$ cat src/rtl/program_loader.sv
// -----------------------------------------------------------------------------
// program_loader
//
// Boot-time program loader placed in front of risc_cpu. A byte stream of the
// form  <length L> <L payload bytes> <checksum>  arrives over a valid/ready
// handshake. Payload byte i is written to CPU memory address i, one write
// strobe per byte. The CPU is held in reset until the checksum matches the
// modulo-2**DATA_WIDTH sum of the payload. Only then is it released.
//
// Ports
//   clk        in   1           system clock, rising edge
//   rst        in   1           asynchronous, active-high reset
//   in_valid   in   1           stream byte valid
//   in_data    in   DATA_WIDTH  stream byte
//   in_ready   out  1           loader can accept a byte (combinational)
//   cpu_halt   in   1           halt flag from risc_cpu (gates reload in RUN)
//   mem_we     out  1           memory write strobe, one cycle per payload byte
//   mem_addr   out  ADDR_WIDTH  memory write address (holds when mem_we=0)
//   mem_wdata  out  DATA_WIDTH  memory write data (holds when mem_we=0)
//   cpu_rst    out  1           registered reset to risc_cpu, active-high
//   done       out  1           verified image loaded, CPU released
//   err        out  1           last load failed (bad length or checksum)
// -----------------------------------------------------------------------------
module program_loader #(
  parameter int ADDR_WIDTH = 5,
  parameter int DATA_WIDTH = 8,
  // DEPTH must equal 2**ADDR_WIDTH and must fit in one stream byte.
  parameter int DEPTH      = 32
) (
  input  logic                  clk,
  input  logic                  rst,
  input  logic                  in_valid,
  input  logic [DATA_WIDTH-1:0] in_data,
  output logic                  in_ready,
  input  logic                  cpu_halt,
  output logic                  mem_we,
  output logic [ADDR_WIDTH-1:0] mem_addr,
  output logic [DATA_WIDTH-1:0] mem_wdata,
  output logic                  cpu_rst,
  output logic                  done,
  output logic                  err
);

  // Length/count width: one bit wider than the address so that a full
  // DEPTH-word image length is representable without wrapping.
  localparam int LW = ADDR_WIDTH + 1;

  localparam logic [DATA_WIDTH-1:0] DEPTH_B = DATA_WIDTH'(DEPTH);
  localparam logic [DATA_WIDTH-1:0] ZERO_B  = {DATA_WIDTH{1'b0}};
  localparam logic [LW-1:0]         ONE_L   = LW'(1);
  localparam logic [LW-1:0]         ZERO_L  = {LW{1'b0}};

  typedef enum logic [2:0] {
    ST_IDLE  = 3'd0,
    ST_LOAD  = 3'd1,
    ST_CHECK = 3'd2,
    ST_RUN   = 3'd3,
    ST_ERROR = 3'd4
  } state_t;

  state_t                r_state;
  logic [LW-1:0]         r_len;    // accepted image length L
  logic [LW-1:0]         r_count;  // payload bytes consumed so far
  logic [DATA_WIDTH-1:0] r_sum;    // running payload checksum

  logic w_xfer;
  logic w_len_ok;
  logic w_last;
  logic w_sum_ok;

  // A length byte is usable when it names 1..DEPTH words.
  function automatic logic len_ok(input logic [DATA_WIDTH-1:0] b);
    return (b != ZERO_B) && (b <= DEPTH_B);
  endfunction

  // Checksum accumulate: plain sum, wrapping at the byte width.
  function automatic logic [DATA_WIDTH-1:0] sum_add(
    input logic [DATA_WIDTH-1:0] acc,
    input logic [DATA_WIDTH-1:0] b
  );
    return acc + b;
  endfunction

  // Ready decode: every state accepts except RUN, where a reload is only
  // allowed once the CPU has halted.
  always_comb begin
    in_ready = 1'b1;
    case (r_state)
      ST_RUN:  in_ready = cpu_halt;
      default: in_ready = 1'b1;
    endcase
  end

  // Handshake and per-byte decode helpers.
  always_comb begin
    w_xfer   = in_valid && in_ready;
    w_len_ok = len_ok(in_data);
    // The L-th payload byte is the one that arrives with count == L-1.
    w_last   = (r_count == (r_len - ONE_L));
    w_sum_ok = (in_data == r_sum);
  end

  // Loader FSM with registered memory port and CPU control outputs.
  always_ff @(posedge clk or posedge rst) begin
    if (rst) begin
      r_state   <= ST_IDLE;
      r_len     <= ZERO_L;
      r_count   <= ZERO_L;
      r_sum     <= ZERO_B;
      mem_we    <= 1'b0;
      mem_addr  <= {ADDR_WIDTH{1'b0}};
      mem_wdata <= ZERO_B;
      cpu_rst   <= 1'b1;
      done      <= 1'b0;
      err       <= 1'b0;
    end else begin
      // Write strobe is a single-cycle pulse; address/data hold otherwise.
      mem_we <= 1'b0;
      case (r_state)
        // Any of these states treats the next accepted byte as a length.
        // The CPU goes back into reset on the same edge a reload starts.
        ST_IDLE, ST_RUN, ST_ERROR: begin
          if (w_xfer) begin
            cpu_rst <= 1'b1;
            done    <= 1'b0;
            if (w_len_ok) begin
              r_state <= ST_LOAD;
              r_len   <= in_data[LW-1:0];
              r_count <= ZERO_L;
              r_sum   <= ZERO_B;
              err     <= 1'b0;
            end else begin
              r_state <= ST_ERROR;
              err     <= 1'b1;
            end
          end
        end

        ST_LOAD: begin
          if (w_xfer) begin
            mem_we    <= 1'b1;
            mem_addr  <= r_count[ADDR_WIDTH-1:0];
            mem_wdata <= in_data;
            r_sum     <= sum_add(r_sum, in_data);
            r_count   <= r_count + ONE_L;
            if (w_last) begin
              r_state <= ST_CHECK;
            end
          end
        end

        ST_CHECK: begin
          if (w_xfer) begin
            if (w_sum_ok) begin
              r_state <= ST_RUN;
              cpu_rst <= 1'b0;
              done    <= 1'b1;
              err     <= 1'b0;
            end else begin
              r_state <= ST_ERROR;
              cpu_rst <= 1'b1;
              done    <= 1'b0;
              err     <= 1'b1;
            end
          end
        end

        // Unreachable encodings recover to a safe, CPU-held state.
        default: begin
          r_state <= ST_IDLE;
          cpu_rst <= 1'b1;
          done    <= 1'b0;
          err     <= 1'b0;
        end
      endcase
    end
  end

endmodule

$ cat config.mk
export PLATFORM = asap7
export DESIGN_NAME = program_loader
export DESIGN_NICKNAME = d
export VERILOG_FILES = /design/src/rtl/program_loader.sv
export SDC_FILE = /design/constraint.sdc
export NUM_CORES = 1
export LEC_CHECK = 0
export ABC_AREA = 1
export BUFFER_PORTS_ARGS = -buffer_cell BUFx2_ASAP7_75t_R
export CORE_MARGIN = 2
export CORE_UTILIZATION = 55
export CORNER = TC
export DETAILED_ROUTE_END_ITERATION = 12
export PLACE_DENSITY = 0.83
export SLEW_MARGIN = 20
export SYNTH_ARGS = -nofsm -noshare
export SYNTH_HDL_FRONTEND = slang
export SYNTH_SLANG_ARGS = --single-unit
$ cat constraint.sdc
# times in ps, capacitances in fF
create_clock -name clk -period 515 [get_ports clk]
set_input_delay 25.75 -clock clk [delete_from_list [all_inputs] [get_ports clk]]
set_output_delay 25.75 -clock clk [all_outputs]
set_load 1 [all_outputs]
# Word-level counts from Yosys, hierarchy flattened
# Cells that the tools add are included.
dict set report op_classes {
  n_addsub 3
  order_cmp 1
  n_eq_ne 11
  n_mux 29
  bitwise_logic 1
  n_reduce_logical 11
}
# op n
set ops {}
lappend ops {{two-way mux 8 bit} 3}
lappend ops {{two-way mux 3 bit} 6}
lappend ops {{two-way mux 6 bit} 3}
lappend ops {{case mux 8 bit (2 select lines)} 1}
lappend ops {{case mux 6 bit (2 select lines)} 1}
lappend ops {{two-way mux 1 bit} 11}
lappend ops {{!= test 2 bit (second input constant)} 5}
lappend ops {{case mux 1 bit (3 select lines)} 3}
lappend ops {{case mux 3 bit (3 select lines)} 1}
lappend ops {{adder 8 bit} 1}
lappend ops {{equality test 8 bit} 1}
lappend ops {{less-or-equal comparator 8 x 6 -> 1 bit (second input constant)} 1}
lappend ops {{AND reduction 4 bit} 2}
lappend ops {{nonzero test 8 bit} 1}
lappend ops {{adder 6 x 1 -> 6 bit (second input constant)} 1}
lappend ops {{equality test 3 x 2 -> 1 bit (second input constant)} 2}
lappend ops {{equality test 6 bit} 1}
lappend ops {{AND reduction 3 bit} 2}
lappend ops {{subtractor 6 x 1 -> 6 bit (second input constant)} 1}
lappend ops {{equality test 3 x 1 -> 1 bit (second input constant)} 1}
lappend ops {{equality test 3 bit (second input constant)} 1}
lappend ops {{logical NOT 3 bit} 1}
lappend ops {{OR reduction 3 bit} 1}
lappend ops {{logical AND 1 bit} 2}
lappend ops {{other kinds (3)} 3}
dict set report totals {
  reg_bits 40
  inputBits 12
  wordCells 66
}

# Longest topological paths before layout
dict set report depth {
  word_depth 5
  depth_mapped 11
  depth_no_buf 11
}

# Worst setup path after synthesis
# No wires, ideal clock.
dict set report synth_timing {
  path_kind {register -> register}
  start {register r_state[1]}
  end {register r_len[0]}
  t_arrival_ps 288.6
  path_slack_ps 199.8
  stages_incl_launch_ff 9
  synth_period_minus_slack_ps 315.2
  cell_sequence {DFFASRHQNx1 -> INVx1 -> NAND2x1 -> OAI21x1 -> AO21x1 -> BUFx3 -> NOR2x2 -> NAND2x2 -> AOI21x1}
}
dict set report synth_between {
  elab_chain_len 4
}
# element line
set synth_lines {}
lappend synth_lines {{start, declared} 61} ;# state_t r_state;
lappend synth_lines {{start signal, assigned} 106} ;# r_state <= ST_IDLE;
lappend synth_lines {{start signal, assigned} 127} ;# r_state <= ST_LOAD;
lappend synth_lines {{start signal, assigned} 133} ;# r_state <= ST_ERROR;
lappend synth_lines {{equality test 3 x 2 -> 1 bit} {88, 119}}
lappend synth_lines {{two-way mux 1 bit} 88} ;# case (r_state)
lappend synth_lines {{logical AND 1 bit} 96} ;# w_xfer = in_valid && in_ready;
lappend synth_lines {{AND reduction 3 bit (no source line) *} --}
lappend synth_lines {{end signal, assigned} 128} ;# r_len <= in_data[LW-1:0];
lappend synth_lines {{end, declared} 62} ;# logic [LW-1:0] r_len;
# Mark *: on every way between the ends. The rest lies on a longest branch, timed or not.
# A chain may end at the register's enable or synchronous reset.

# Worst setup path after layout
dict set report layout_timing {
  start {register r_state[1]}
  end {register r_sum[0]}
}
dict set report layout_between {
  elab_chain_len 5
}
# element line
set layout_lines {}
lappend layout_lines {{equality test 3 x 2 -> 1 bit} {88, 119}}
lappend layout_lines {{two-way mux 1 bit} 88}
lappend layout_lines {{logical AND 1 bit} 96}
lappend layout_lines {{!= test 2 bit (no source line)} --}
lappend layout_lines {{AND reduction 4 bit (no source line)} --}
lappend layout_lines {{end signal, assigned} 144} ;# r_sum <= sum_add(r_sum, in_data);
lappend layout_lines {{end, declared} 64} ;# logic [DATA_WIDTH-1:0] r_sum;
# Parallel ways exist; a longest one is shown, timed or not.

==> impl_metrics.py <==
metrics = {
    "status": {
        "status": "complete, no violations",
    },
    "finish": {
        "antenna_cells": 0,
        "area_growth_pct": 16.05,
        "drive_above_1_share": 0.2184,
        "design_area_um2": 46.17,
        "layout_commonest_cell": "INVx1",
        "fillers": 383,
        "mostFrequentLayoutCells": "INVx1 (60), BUFx2 (40), DFFASRHQNx1 (40), TIEHIx1 (40), NAND2x1 (39)",
        "final_nets": 393,
    },
    "run": {
        "drv_cap": 0,
    },
    "sta": {
        "final_hold_viol_count": 0,
        "fin_crit_ps": 369.9,
        "fin_tns_setup_ps": 0,
        "finalWorstSetupSlack_ps": 145.1,
        "finalSetupViolCount": 0,
        "rsz0062_at_grt": "no",
        "relSlewSlack": 0.3504,
        "slew_viol_final": 0,
        "fin_crit_sh": 0.7182,
        "max_freq_mhz": 2704,
        "tightest_slew_ps": 207.9,
        "clock_skew_ps": 6.111,
    },
    "setup_path": {
        "end_kind": "flop",
        "critical_path_class": "reg2reg",
        "cp.required_ps": 555,
        "reg2reg_to": "r_sum[0]",
        "rr_worst_depth": 7,
        "r2r-start": "r_state[1]",
        "startpoint": "r_state[1]",
        "endpoint": "r_sum[0]",
        "arrival_ps": 410,
        "cp_max_fo": 8,
        "r2r_setup_slack_ps": 145,
        "critPathLaunchType": "flop",
    },
    "power_and_ir_drop": {
        "p_leak_nw": 32.01,
        "power_density_nw_per_um2": 9218,
        "ir_worst_vdd_mv": 1.819,
    },
    "route": {
        "vias": 2667,
        "via_per_inst": 6.061,
        "routedWlPerCell_um": 1.711,
        "routed_wirelength_um": 753,
        "drt_drc_violations_left": 0,
        "first_pass_iters": 4,
        "ant_nets": 0,
        "drt-initial-drc-count": 65,
    },
    "yosys": {
        "synth_xor_area_frac": 0.09271,
        "synth-compound-area-share": 0.1971,
        "synth_area_um2": 39.79,
        "synth_fa_ha_area_frac": 0.01026,
        "ys_seq_area_frac": 0.3811,
        "syn_inst": 305,
        "yosysWarningCount": 1,
        "synth_area_per_cell_um2": 0.1305,
        "synthSimpleGateAreaFrac": 0.2257,
        "yosysUniqueCellTypes": 30,
        "synth_comb_area_leader": "simple AND/OR/NAND/NOR gates",
        "synth-seq-cells": 40,
    },
    "clocking": {
        "clockBufferDepth": 2,
        "cts_sinks": 40,
        "insertion_delay_ps": 56,
        "h-tree-depth": 2,
        "cts_buffers": 5,
        "cts_tree": "done",
        "postCtsSetupRepairBufs": 0,
        "path_clk_slew_ps": 41,
        "root_buffer": "BUFx2",
    },
    "worst_hold_path": {
        "hp-class": "in2reg",
    },
    "die": {
        "die_h_um": 12.51,
        "io_pins": 30,
        "die-area_um2": 156.4,
        "die_w_um": 12.51,
        "initial_core_util": 0.5831,
        "num_rows": 30,
        "coreArea_um2": 68.23,
    },
    "global_route": {
        "grt_pass1_vias": 2491,
        "grt_pass1_wl_um": 1206,
        "grt_max_degree": 24,
        "track_usage": 0.06024,
        "grt.overflow.total": 0,
    },
    "place": {
        "dp.final_hpwl_um": 615.5,
        "pre_cts_ws_ps": 154.5,
        "place_area_um2": 44.86,
        "globalplace.congestion": 0.6049,
        "io_buffers": 29,
    },
}
[final cells by class]
cell class                      instances  area (um^2)  area share
Tap cell                               60        1.750     0.03789
Tie cell                               40        1.750     0.03789
Timing Repair Buffer                   37        2.726     0.05905
Inverter                               65        2.989     0.06473
Multi-Input combinational cell        190        20.92      0.4531
Sequential cell                        40        15.16      0.3284
Clock buffer                            7       0.7727     0.01674
Clock inverter                          1       0.1021    0.002210
[logic make-up (layout without fill, tap and decap cells)]
logic type,count (synthesis),count (layout)
AND/OR/NAND/NOR,94,94
other,1,40
XOR/XNOR,23,23
adder cells (fa/ha/maj),2,2
buffers and inverters,74,110
flip-flops,40,40
AO/OA/AOI/OAI,71,71
[power breakdown]
group	total (mW)	leakage, nW	internal [mW]	switching, mW
logic	0.213	24.5	0.0928	0.120
registers	0.153	6.41	0.122	0.0319
clock network	0.0593	1.08	0.0273	0.0320
[through the flow]
step	power, mW	cells	hold WS, ps	utilization
2_1_floorplan	0.3336	344	34.27	-
3_3_place_gp	0.3662	426	56.97	0.6575
3_5_place_dp	0.3699	426	57.00	0.6575
4_1_cts	0.4276	439	0.2180	0.6756
5_1_grt	0.4429	440	0.4988	0.6767
6_report	0.4256	440	1.663	0.6767
[synthesized netlist by cell type, drive strengths merged]
master / n / area [um^2]
NOR3: 5 / 0.8019
NAND3: 3 / 0.4811
BUF: 9 / 0.6707
AND4: 1 / 0.1021
OR4: 1 / 0.1021
OAI22: 5 / 0.7290
INV: 65 / 2.989
DFFASRHQN: 40 / 15.16
AO21: 20 / 1.750
AND5: 1 / 0.1166
XOR2: 19 / 3.047
NAND2: 40 / 3.558
AOI21: 18 / 2.100
XNOR2: 4 / 0.6415
FA: 2 / 0.4082
NOR2: 18 / 1.633
OA21: 4 / 0.4082
OAI21: 23 / 2.683
TIEHI: 1 / 0.04374
OR2: 2 / 0.1750
AOI211: 1 / 0.1750
OR3: 2 / 0.1750
AND3: 19 / 1.662
AND2: 2 / 0.1750
[layer usage]
metal,wire length (um),global-route usage
M2,285,0.1384
M6,0,0
M5,18,0.01486
M3,366,0.1240
M7,0,0
M4,82,0.01424
[state kept, by name, indices dropped and copies added (netlist names)]
register,count
cpu_rst,1
mem_we,1
err,1
r_count,6
r_len,6
mem_addr,5
r_sum,8
done,1
r_state,3
mem_wdata,8
[worst min-delay path by stage]
| stage | startpoint | end | slack (ps) | cells after the start |
|---|---|---|---|---|
| 2_1_floorplan | in_data[0] | r_len[0] | 34 | 2 |
| 3_3_place_gp | err | err | 57 | 1 |
| 3_5_place_dp | err | err | 57 | 1 |
| 4_1_cts | in_data[2] | r_len[2] | 0.2 | 3 |
| 5_1_grt | in_data[6] | mem_wdata[6] | 0.5 | 3 |
| 6_report | in_data[6] | mem_wdata[6] | 2 | 3 |
[critical path, cell delays in order, from the launching register on]
cell         delay, ps
DFFASRHQNx1         88
INVx1               31
NAND2x1             18
OAI21x1             43
AO21x1              68
NOR2x2              54
INVx4               26
AO21x1              22
[timing repair]
action                                 in CTS  in global routing
gates resized for setup                     0                  0
hold buffers                                5                  1
endpoints found under the hold margin       5                  1
Power figures use the tool's default switching activity.
